`config.mk`:
```
export PLATFORM = ihp-sg13g2
export DESIGN_NAME = reg_write_arbiter_flat
export DESIGN_NICKNAME = d
export VERILOG_FILES = /design/src/rtl/reg_write_arbiter_if.sv /design/src/rtl/reg_write_arbiter.sv /design/src/flat_wrapper.sv
export SDC_FILE = /design/constraint.sdc
export NUM_CORES = 1
export LEC_CHECK = 0
export BUFFER_PORTS_ARGS = -buffer_cell sg13g2_buf_4
export CORE_AREA = 18 18 81 84
export CTS_CLUSTER_DIAMETER = 40
export CTS_CLUSTER_SIZE = 7
export DETAILED_ROUTE_END_ITERATION = 12
export DIE_AREA = 0 0 99 102
export HOLD_SLACK_MARGIN = 0.1
export PLACE_DENSITY = 0.74
export SYNTH_ARGS = -nofsm -noshare
export SYNTH_HDL_FRONTEND = slang
export SYNTH_SLANG_ARGS = --single-unit
```
`constraint.sdc`:
```
create_clock -name clk -period 1.2 [get_ports clk]
set_input_delay 0.12 -clock clk [delete_from_list [all_inputs] [get_ports clk]]
set_output_delay 0.12 -clock clk [all_outputs]
set_load 0.03 [all_outputs]
```
`src/rtl/reg_write_arbiter_if.sv`:
```
// Bus between the requesters and the write arbiter: per-requester
// request/data lines in, one-hot grant and the register write port out.
interface reg_write_arbiter_if #(
    parameter int WIDTH = 8,
    parameter int NREQ  = 4,
    parameter int IDW   = $clog2(NREQ)
) ();
    logic [NREQ-1:0]       req;
    logic [NREQ*WIDTH-1:0] req_data;
    logic [NREQ-1:0]       gnt;
    logic                  reg_enable;
    logic [WIDTH-1:0]      reg_data;
    logic                  busy;
    logic [IDW-1:0]        last_id;

    // Requester side: raises requests, watches grants and the write port
    modport master (
        output req, req_data,
        input  gnt, reg_enable, reg_data, busy, last_id
    );

    // Arbiter side
    modport slave (
        input  req, req_data,
        output gnt, reg_enable, reg_data, busy, last_id
    );
endinterface

```
`src/rtl/reg_write_arbiter.sv`:
```
// Round-robin arbiter in front of a single register write port.
// IDLE picks the first requester at or above the rotating pointer and
// issues a one-cycle write; WRITE is a mandatory one-cycle gap, so the
// port carries at most one write every two cycles.
module reg_write_arbiter #(
    parameter int WIDTH = 8,
    parameter int NREQ  = 4,
    parameter int IDW   = $clog2(NREQ)
) (
    input  logic              clk,
    input  logic              rst_,
    reg_write_arbiter_if.slave bus
);

    typedef enum logic [0:0] {
        IDLE  = 1'b0,
        WRITE = 1'b1
    } state_t;

    state_t           state_r, state_nxt_s;
    logic [IDW-1:0]   ptr_r, ptr_nxt_s;
    logic [IDW-1:0]   last_id_r, last_id_nxt_s;
    logic [NREQ-1:0]  gnt_r, gnt_nxt_s;
    logic             en_r, en_nxt_s;
    logic [WIDTH-1:0] data_r, data_nxt_s;

    logic             found_s;
    logic [IDW-1:0]   win_s;
    logic [IDW-1:0]   idx_s;
    logic [WIDTH-1:0] win_data_s;

    // Round-robin search: first set request at or above ptr, wrapping at NREQ
    always_comb begin
        found_s = 1'b0;
        win_s   = '0;
        idx_s   = '0;
        for (int k = 0; k < NREQ; k++) begin
            idx_s = IDW'((int'(ptr_r) + k) % NREQ);
            if (!found_s && bus.req[idx_s]) begin
                found_s = 1'b1;
                win_s   = idx_s;
            end else begin
                found_s = found_s;
            end
        end
    end

    // Only the winner's data slice is looked at; other slices may be junk
    always_comb begin
        win_data_s = '0;
        for (int i = 0; i < NREQ; i++) begin
            if (win_s == IDW'(i)) begin
                win_data_s = bus.req_data[i*WIDTH +: WIDTH];
            end else begin
                win_data_s = win_data_s;
            end
        end
    end

    // Next state and next registered outputs; write port idles at zero
    always_comb begin
        state_nxt_s   = state_r;
        ptr_nxt_s     = ptr_r;
        last_id_nxt_s = last_id_r;
        gnt_nxt_s     = '0;
        en_nxt_s      = 1'b0;
        data_nxt_s    = '0;
        case (state_r)
            IDLE: begin
                if (found_s) begin
                    gnt_nxt_s     = NREQ'(1'b1) << win_s;
                    en_nxt_s      = 1'b1;
                    data_nxt_s    = win_data_s;
                    last_id_nxt_s = win_s;
                    // explicit wrap so non-power-of-2 NREQ stays in range
                    ptr_nxt_s     = (win_s == IDW'(NREQ - 1)) ? '0 : win_s + IDW'(1);
                    state_nxt_s   = WRITE;
                end else begin
                    state_nxt_s   = IDLE;
                end
            end
            WRITE: begin
                // requests are ignored here; a still-high req is a new one next IDLE
                state_nxt_s = IDLE;
            end
            default: begin
                state_nxt_s = IDLE;
            end
        endcase
    end

    // State and output registers; reset drops any grant in flight
    always_ff @(posedge clk) begin
        if (!rst_) begin
            state_r   <= IDLE;
            ptr_r     <= '0;
            last_id_r <= '0;
            gnt_r     <= '0;
            en_r      <= 1'b0;
            data_r    <= '0;
        end else begin
            state_r   <= state_nxt_s;
            ptr_r     <= ptr_nxt_s;
            last_id_r <= last_id_nxt_s;
            gnt_r     <= gnt_nxt_s;
            en_r      <= en_nxt_s;
            data_r    <= data_nxt_s;
        end
    end

    assign bus.gnt        = gnt_r;
    assign bus.reg_enable = en_r;
    assign bus.reg_data   = data_r;
    assign bus.last_id    = last_id_r;
    assign bus.busy       = (state_r == WRITE);

endmodule

```
`src/flat_wrapper.sv`:
```
// flat-port wrapper written by rule: the top's interface ports become plain ports
module reg_write_arbiter_flat 
#(
    parameter int WIDTH = 8,
    parameter int NREQ  = 4,
    parameter int IDW   = $clog2(NREQ)
)
  (clk, rst_, bus_req, bus_req_data, bus_gnt, bus_reg_enable, bus_reg_data, bus_busy, bus_last_id);
  reg_write_arbiter_if #(.WIDTH(WIDTH), .NREQ(NREQ), .IDW(IDW)) bus_i ();
  input  logic clk;
  input  logic rst_;
  input wire logic [$bits(bus_i.req)-1:0] bus_req;
  input wire logic [$bits(bus_i.req_data)-1:0] bus_req_data;
  output wire logic [$bits(bus_i.gnt)-1:0] bus_gnt;
  output wire logic [$bits(bus_i.reg_enable)-1:0] bus_reg_enable;
  output wire logic [$bits(bus_i.reg_data)-1:0] bus_reg_data;
  output wire logic [$bits(bus_i.busy)-1:0] bus_busy;
  output wire logic [$bits(bus_i.last_id)-1:0] bus_last_id;
  assign bus_i.req = bus_req;
  assign bus_i.req_data = bus_req_data;
  assign bus_gnt = bus_i.gnt;
  assign bus_reg_enable = bus_i.reg_enable;
  assign bus_reg_data = bus_i.reg_data;
  assign bus_busy = bus_i.busy;
  assign bus_last_id = bus_i.last_id;
  reg_write_arbiter #(.WIDTH(WIDTH), .NREQ(NREQ), .IDW(IDW)) u_core (.clk(clk), .rst_(rst_), .bus(bus_i));
endmodule
```
==> impl_metrics.tcl, run 1 <==
set metrics [dict create \
    finalCriticalPeriod_ns 1.10 \
    critical-path-top-delay-family "compound AO/OA/AOI/OAI gates" \
    cp.depth 5 \
    syn-cell-area_um2 1610 \
    hp-start "bus_req_data[2]" \
    grt_use_total_pct 5.51 \
    drtIter0Drc 24 \
    power_switching_mw 0.324 \
    peakVddDrop_uv 11600 \
    hold_class "primary input to flip-flop" \
    drc 0 \
    p_seq_share_pct 56.6 \
    nWellTaps 0 \
    powerDensity_nw_per_um2 586 \
    p_clk_share_pct 14.9 \
    cts_root_buf "buf_2" \
    synth_seq_cells 17 \
    dp_hpwl_mm 3.29 \
    cts_tree "built" \
    ys_seq_area_share_pct 51.6 \
    die_area_um2 10100 \
    layout_common_cells "53 x buf_4, 17 x tiehi, 15 x dfrbpq_1" \
    fmax_mhz 907 \
    start_kind "flip-flop" \
    grt_max_degree 8 \
    setup_viol 0 \
    end_kind "flip-flop" \
    min_period_over_period_pct 91.9 \
    crit_path_top_delay_cell "mux4_1" \
    area_growth_pct 59.9 \
    ys.flop_type "dfrbpq_1" \
    rows 17 \
    clockBufferDepth 2 \
    initial_core_util_pct 40.3 \
    max_cap_viol_count 0 \
    r2r_cells 5 \
    h-tree-depth 2 \
    grt_setup_unrepaired "no" \
    cts.sink_count 17 \
    grt_pass1_vias 772 \
    path_buf_inv 1 \
    critPathArrivalTime_ns 1.18 \
    wirelength_mm 3.76 \
    synthDistinctLibCells 23 \
    synthCells 72 \
    drv_fanout 0 \
    slew_headroom_pct 92.0 \
    setup_tns_ns 0 \
    drtPass1Iterations 4 \
    vias 730 \
    nNetsFinal 189 \
    core_area_um2 4010 \
    grt_pass1_wl_mm 5.73 \
    final_common_cell "buf_4" \
    total_power_mw 1.51 \
    path_class "flip-flop to flip-flop" \
    path_cells "inv_1 > a221oi_1 > a21o_2 > mux4_1 > and2_1" \
    ys_warn_count 1 \
    p_int_mw 1.19 \
    gp_congestion 0.497 \
    io_buffer_count 53 \
    overflow 0 \
    viasPerCell 4.80 \
    yosys.area.top_type "dfrbpq_1" \
    clock_latency_ns 0.19 \
    switching_share_pct 21.4 \
    p_leak_nw 111 \
    drive_gt1_share_pct 43.4 \
    syn_area_per_cell_um2 22.4 \
    crit_required_ns 1.27 \
    num_io_pins 54 \
    final_hold_viol_count 0 \
    antenna_found_initial 0 \
    tightest_slew_ns 0.200 \
    synth_area_leaders "dfrbpq_1 52%, mux4_1 19%, and2_1 6.2%, nor2_1 3.1%, buf_8 2.9%" \
    synth.top_cell.area_share_pct 51.6 \
    crit_start "u_core.ptr_r[0]" \
    ant_nets 0 \
    holdPathStages 3 \
    max_stage_delay_ns 0.25 \
    wl_per_cell_um 24.8 \
    die_y_um 102 \
    slew_viol_final 0 \
    worst-path-max-fanout 7 \
    numCtsBuffers 5 \
    skew_ns 0.00845 \
    fp.dieW_um 99 \
    diodes 0 \
    reg2reg_from "u_core.ptr_r[0]" \
    status "finished clean" \
    combinationalPowerShare_pct 28.6 \
    path_clk_slew_ns 0.06 \
    filler_cell_count 206 \
]
-- power by group through the flow --
stage                     Sequential, mW  Combinational, mW  Clock [mW]
final                              0.857              0.432       0.225
after floorplan                    0.910              0.230           0
after global placement             0.867              0.417           0
after global routing               0.859              0.462       0.259
after detailed placement           0.868              0.426           0
after CTS                          0.855              0.430       0.227
-- path summary, 6_finish.rpt --
path | end | slack (ns)
max | u_core.bus.reg_data[0] | 0.1
min | u_core.bus.reg_data[2] | 0.25
max reg2reg | u_core.bus.reg_data[0] | 0.1
min reg2reg | u_core.ptr_r[0] | 0.35
-- tightest hold or removal path, delay by kind of cell --
kind,cells,cell delay (ns)
muxes,1,0.17
and+or+nand+nor,1,0.07
buffers and inverters,1,0.06
-- layout make-up --
cell class,count,area (um^2),share of cell area [%]
Multi-Input combinational cell,46,689,26.7
Sequential cell,17,836,32.4
Timing Repair Buffer,61,855,33.1
Tie cell,17,123,4.78
Inverter,3,16.3,0.632
Clock inverter,3,16.3,0.632
Clock buffer,5,45.4,1.76
-- layer usage --
layer | vias up | part of all wire (%) | wire length (um) | GRT usage, %
Metal5 | - | 0 | 0 | 0
Metal4 | 0 | 1.6 | 61 | 0
Metal1 | 414 | - | - | -
Metal2 | 301 | 64 | 2400 | 15.5
Metal3 | 15 | 35 | 1300 | 7.40
-- synthesized netlist by cell type (2+ instances only) --
| master | instances |
|---|---|
| a21o_1 | 2 |
| a21oi_1 | 2 |
| a21oi_2 | 2 |
| and2_1 | 11 |
| buf_1 | 2 |
| buf_8 | 2 |
| dfrbpq_1 | 17 |
| inv_1 | 3 |
| mux2_1 | 2 |
| mux4_1 | 8 |
| nand2_1 | 2 |
| nor2_1 | 7 |
| o21ai_1 | 2 |
-- cell families after synthesis --
kind of cell | Yosys count | synth area share [%]
AND/OR/NAND/NOR | 25 | 13.4
flip-flops | 17 | 51.6
AO/OA/AOI/OAI | 10 | 7.19
multiplexers | 10 | 21.1
buffers and inverters | 8 | 5.39
XOR/XNOR | 1 | 0.899
other | 1 | 0.449
-- flip-flops by register name (all words and copies together), names as in the netlist --
name,count
u_core.bus.busy,1
u_core.bus.gnt,4
u_core.bus.last_id,2
u_core.bus.reg_data,8
u_core.ptr_r,2
-- what timing repair did --
item                                    4_1_cts  5_1_grt
gates resized for setup                       1        3
hold endpoints to repair                      3        0
setup buffers                                 0        2
endpoints found under the setup margin        3        5
hold buffers                                  1        0
-- per-stage QoR --
stage	hold slack, ns	util (%)	setup WS, ns	std cells	area, um^2
after floorplan	0.207	-	0.179	88	1730
after global placement	0.287	61.9	0.00984	141	2480
after detailed placement	0.288	61.9	-0.0165	141	2480
after CTS	0.245	63.9	0.0724	150	2560
after global routing	0.231	64.4	0.00970	152	2580
final	0.250	64.4	0.0972	152	2580
(Power assumes the default switching activity.)
==> run 2, diff against run 1 <==
- CELL_PAD_IN_SITES_DETAIL_PLACEMENT: unset -> 2
- CELL_PAD_IN_SITES_GLOBAL_PLACEMENT: unset -> 2
- CORE_AREA: 18 18 81 84 -> unset
- CORE_UTILIZATION: unset -> 29
- DIE_AREA: 0 0 99 102 -> unset
- HOLD_SLACK_MARGIN: 0.1 -> 0.08
- PLACE_DENSITY: 0.74 -> unset
- PLACE_DENSITY_LB_ADDON: unset -> 0.1
==> run 2 against run 1 <==
Effect of this change:
- via count increased by 1.6%
- highest routed layer unchanged
- design area rose by 1.6%
- first-iteration DRC count increased by 71%
- clock-buffer cell count unchanged
- non-clock buffer count increased by 4
- global-route usage decreased by 0.26 points
- final cell count rose by 2.6%
==> impl_metrics.tcl, run 2 (synthesized netlist as in run 1, its figures left out) <==
set metrics [dict create \
    status "finished clean" \
    switching_share_pct 21.2 \
    total_power_mw 1.60 \
    h-tree-depth 2 \
    p_clk_share_pct 19.2 \
    rows 19 \
    grt_pass1_wl_mm 6.39 \
    fmax_mhz 906 \
    drc 0 \
    path_buf_inv 3 \
    hold_class "primary input to flip-flop" \
    setup_viol 0 \
    fp.dieW_um 110 \
    area_growth_pct 62.5 \
    crit_start "u_core.ptr_r[1]" \
    clock_latency_ns 0.19 \
    tightest_slew_ns 0.170 \
    dp_cells 145 \
    use_metal4_pct 0 \
    drtIter0Drc 41 \
    skew_ns 0.00770 \
    diodes 0 \
    preCtsSetupSlack_ns 0.00431 \
    peakVddDrop_uv 3670 \
    path_cells "buf_1 > inv_1 > nor2_1 > a21o_1 > buf_2 > mux4_1 > and2_1" \
    final_common_cell "buf_4" \
    crit_path_top_delay_cell "mux4_1" \
    wirelength_mm 4.17 \
    worst-path-max-fanout 4 \
    r2r_cells 7 \
    final_hold_viol_count 0 \
    num_io_pins 54 \
    die_area_um2 12000 \
    setup_slack_ns 0.0962 \
    crit_required_ns 1.28 \
    fin_area_um2 2620 \
    rrSetupSlack_ns 0.1 \
    antenna_found_initial 0 \
    io_buffer_count 53 \
    timing.hold.ws_ns 0.254 \
    hold_end "u_core.bus.reg_data[2]" \
    nWellTaps 0 \
    combinationalPowerShare_pct 27.3 \
    slew_viol_final 0 \
    max_stage_delay_ns 0.25 \
    gp_congestion 0.548 \
    powerDensity_nw_per_um2 610 \
    overflow 0 \
    grt_setup_unrepaired "yes" \
    end_kind "flip-flop" \
    setup_tns_ns 0 \
    ant_nets 0 \
    cts.sink_count 17 \
    largest_reg_flops 8 \
    grt_pass1_vias 862 \
    max_cap_viol_count 0 \
    initial_core_util_pct 30.4 \
    cts_root_buf "buf_4" \
    layout_common_cells "58 x buf_4, 17 x dfrbpq_1, 17 x tiehi" \
    grt_use_total_pct 5.25 \
    critical-path-top-delay-family "buffers and inverters" \
    hp-start "bus_req_data[2]" \
    numCtsBuffers 5 \
    wl_per_cell_um 26.7 \
    drive_gt1_share_pct 42.3 \
    power_switching_mw 0.339 \
    core_area_um2 5310 \
    slew_headroom_pct 93.2 \
    vias 742 \
    grt_max_degree 9 \
    clockBufferDepth 2 \
    viasPerCell 4.76 \
    stdcell_count 156 \
    grt-busiest-layer "Metal2" \
    place_area_um2 2500 \
    holdPathStages 3 \
    grt.metal3_usage_pct 8.14 \
    reg2reg_from "u_core.ptr_r[1]" \
    nNetsFinal 193 \
    reg2reg_to "u_core.bus.reg_data[6]" \
    p_seq_share_pct 53.5 \
    die_y_um 110 \
    drtPass1Iterations 4 \
    critPathArrivalTime_ns 1.18 \
    p_leak_nw 182 \
    drv_fanout 0 \
    finalCriticalPeriod_ns 1.10 \
    cts_tree "built" \
    path_clk_slew_ns 0.05 \
    postLayoutCoreUtil_pct 49.4 \
    p_int_mw 1.26 \
    use_metal2_pct 13.6 \
    dp_hpwl_mm 3.54 \
    start_kind "flip-flop" \
    path_class "flip-flop to flip-flop" \
    min_period_over_period_pct 92.0 \
]
run 2: changes by cell type in the layout (fill, tap and decap cells not counted), sizes merged:
cell and change:
buf +4
run 2: final cells by class:
type / count / area [um^2]
Multi-Input combinational cell: 46 / 689
Sequential cell: 17 / 833
Inverter: 3 / 16.3
Fill cell: 344 / 2690
Tie cell: 17 / 123
Clock buffer: 5 / 72.6
Clock inverter: 3 / 16.3
Timing Repair Buffer: 65 / 873
run 2: metal layers:
| metal | routed length (um) | vias to the layer above |
|---|---|---|
| Metal5 | 0 | - |
| Metal4 | 57 | 0 |
| Metal3 | 1740 | 10 |
| Metal2 | 2370 | 308 |
| Metal1 | - | 424 |
run 2: worst max path at each step:
stage / cells after the start / slack, ns / to
6_report: 7 / 0.1 / u_core.bus.reg_data[6]
5_1_grt: 7 / -0.01 / u_core.bus.reg_data[6]
4_1_cts: 6 / 0.02 / u_core.bus.reg_data[6]
3_3_place_gp: 7 / 0.04 / u_core.bus.reg_data[6]
2_1_floorplan: 6 / 0.18 / u_core.bus.reg_data[0]
3_5_place_dp: 7 / 0.004 / u_core.bus.reg_data[6]
run 2: repair_timing:
| item | 4_1_cts | 5_1_grt |
|---|---|---|
| hold buffers | 0 | 1 |
| endpoints found under the setup margin | 0 | 6 |
| setup buffers | 0 | 2 |
| endpoints found under the hold margin | 0 | 1 |
| resized for setup | 0 | 1 |
run 2: power by group through the flow:
stage	sequential, mW	clock (mW)	combinational [mW]
3_3_place_gp	0.865	0	0.427
3_5_place_dp	0.866	0	0.433
5_1_grt	0.861	0.353	0.473
2_1_floorplan	0.910	0	0.230
6_report	0.857	0.307	0.436
4_1_cts	0.857	0.321	0.435
run 2: worst register-to-register path, stage delays in order (launching register included):
cell and delay, ns:
dfrbpq_1 0.19, buf_1 0.09, inv_1 0.07, nor2_1 0.07
a21o_1 0.12, buf_2 0.13, mux4_1 0.25, and2_1 0.07
==> run 3, diff against run 2 <==
- ABC_AREA: unset -> 1
- CORE_UTILIZATION: 29 -> 28
==> run 3 against run 2 <==
Effect of this change:
- the run now ends with negative setup slack unresolved
- critical path type unchanged
- design area up 40%
- flip-flop and latch count unchanged
- final cell count rose by 90%
- synthesized cell count grew 140%
- register-to-register slack worse by 0.40 ns
==> impl_metrics.tcl, run 3 <==
set metrics [dict create \
    status "complete, but fails checks" \
    failed_checks "negative setup slack" \
    cts_root_buf "buf_4" \
    hold_class "primary input to flip-flop" \
    place_area_um2 3240 \
    cts.sink_count 17 \
    clock_latency_ns 0.19 \
    skew_ns 0.00543 \
    synthDistinctLibCells 22 \
    dp_hpwl_mm 5.63 \
    wl_metal4_um 294 \
    fp.dieW_um 123 \
    grt_pass1_vias 1599 \
    nNetsFinal 334 \
    path_clk_slew_ns 0.05 \
    rows 22 \
    diodes 0 \
    layout_common_cells "59 x buf_4, 46 x nand2_1, 37 x buf_1" \
    yosys.area.top_type "dfrbpq_1" \
    seq_area_um2 836 \
    tightest_slew_ns 0.147 \
    grt_setup_unrepaired "yes" \
    synthMostInstantiatedCell "nand2_1" \
    nWellTaps 0 \
    ant_nets 0 \
    finalCriticalPeriod_ns 1.50 \
    worst-path-max-fanout 8 \
    route.metal3.wl_mm 3.14 \
    numCtsBuffers 5 \
    crit_required_ns 1.27 \
    path_class "flip-flop to flip-flop" \
    slew_viol_final 0 \
    multiInputGateArea_um2 1290 \
    gp_congestion 0.519 \
    setup_slack_ns -0.301 \
    grt_pass1_wl_mm 11.0 \
    syn-cell-area_um2 2180 \
    die_area_um2 15200 \
    wl_per_cell_um 25.9 \
    end_kind "flip-flop" \
    fmax_mhz 666 \
    die_y_um 123 \
    ys_seq_area_share_pct 38.2 \
    ys_warn_count 1 \
    metal2_length_mm 4.25 \
    drc 0 \
    setup_viol 16 \
    core_area_um2 7300 \
    max_cap_viol_count 0 \
    area_growth_pct 68.7 \
    syn_area_per_cell_um2 12.5 \
    antenna_found_initial 0 \
    synthCells 175 \
    ys.flop_type "dfrbpq_1" \
    start_kind "flip-flop" \
    num_io_pins 54 \
    io_buffer_count 53 \
    final_hold_viol_count 0 \
    slew_headroom_pct 94.1 \
    filler_cell_count 513 \
    timing.hold.ws_ns 0.0960 \
    wirelength_mm 7.70 \
    drtIter0Drc 62 \
    largest_reg_flops 8 \
    fin_area_um2 3680 \
    h-tree-depth 2 \
    grt_max_degree 9 \
    holdBufCountCts 0 \
    vias 1515 \
    cts_tree "built" \
    synth_seq_cells 17 \
    overflow 0 \
    drtPass1Iterations 4 \
    drv_fanout 0 \
    synthTopCellsByCount "64 x nand2_1, 27 x nand3_1, 25 x nor2_1" \
    grt_use_total_pct 6.49 \
    initial_core_util_pct 29.9 \
    setup_tns_ns -3.10 \
    drive_gt1_share_pct 39.4 \
    min_period_over_period_pct 125 \
    viasPerCell 5.10 \
    synth_area_leaders "dfrbpq_1 38%, nand2_1 21%, nand3_1 11%, nor2_1 8.3%, buf_8 5.4%" \
    clockBufferDepth 2 \
    critPathArrivalTime_ns 1.57 \
    synth.top_cell.area_share_pct 38.2 \
    final_common_cell "buf_4" \
]
-- run 3: changes by cell type in the layout (fill, tap and decap cells not counted), moves of 6 or more --
cell / delta
mux4_1: -8
nor2_2: +15
nand3_1: +27
and2_1: -11
inv_1: +6
buf_8: +8
buf_1: +30
nor2_1: +8
nand2_2: +20
nand2_1: +44
-- run 3: stage by stage --
stage | utilization, % | setup slack (ns) | std cells
after floorplan | - | 0.00572 | 191
after global placement | 44.4 | -0.172 | 275
after detailed placement | 44.4 | -0.266 | 275
after CTS | 47.8 | -0.201 | 290
after global routing | 50.4 | -0.425 | 297
final | 50.4 | -0.301 | 297
-- run 3: worst paths after layout --
check | startpoint | to | slack (ns) | depth (start not counted)
worst max-delay path | u_core.ptr_r[0] | u_core.bus.reg_data[4] | -0.30 | 15
worst max register to register | u_core.ptr_r[0] | u_core.bus.reg_data[4] | -0.30 | 15
worst min register to register | u_core.bus.last_id[1] | u_core.bus.last_id[1] | 0.33 | 2
worst min-delay path | rst_ | u_core.bus.last_id[0] | 0.1 | 3
-- run 3: cell families (layout without fill, tap and decap cells) --
family                    count (synthesis)  in the layout  synth area share, %
xor gates and xnor gates                  2              2                 1.33
other                                     1             17                0.333
DFF                                      17             17                 38.2
and+or+nand+nor                         130            130                 47.6
buffers and inverters                    16            122                 8.31
AOI/OAI and AO/OA                         9              9                 4.24
-- run 3: final cells by class --
cell class / instances / share of cell area [%]
flip-flops and latches: 17 / 22.7
clock inverters: 3 / 0.444
tie cells: 17 / 3.35
clock buffers: 5 / 1.97
repair buffers: 104 / 34.9
inverters: 10 / 1.63
multi-input cells: 141 / 34.9
-- run 3: critical path, cell delays in order (launching register included) --
cell and delay (ns):
dfrbpq_2 0.22, buf_8 0.09, nand2_1 0.05, nand2_1 0.09, buf_1 0.10, nor2_2 0.08
nor2_2 0.05, nand2_1 0.04, nand3_1 0.10, nand2_2 0.10, buf_2 0.11, buf_8 0.08
nand3_1 0.10, nand2_1 0.07, nor2_2 0.04, nor2_2 0.05
-- run 3: routing by layer --
layer	vias to the layer above	share of wire, %	global-route usage, %
Metal5	-	0.27	0
Metal4	2	3.8	0.153
Metal1	795	-	-
Metal2	688	55	16.9
Metal3	30	41	9.84
-- run 3: what timing repair did --
item / in CTS / in global routing
endpoints found under the setup margin: 16 / 17
pin swaps: 2 / 20
resized for setup: 21 / 29
setup buffers: 7 / 11
Power of run 3 is left out: the tool's default activity adds up to more than one toggle a clock period on the data nets, which glitch-free logic cannot reach.
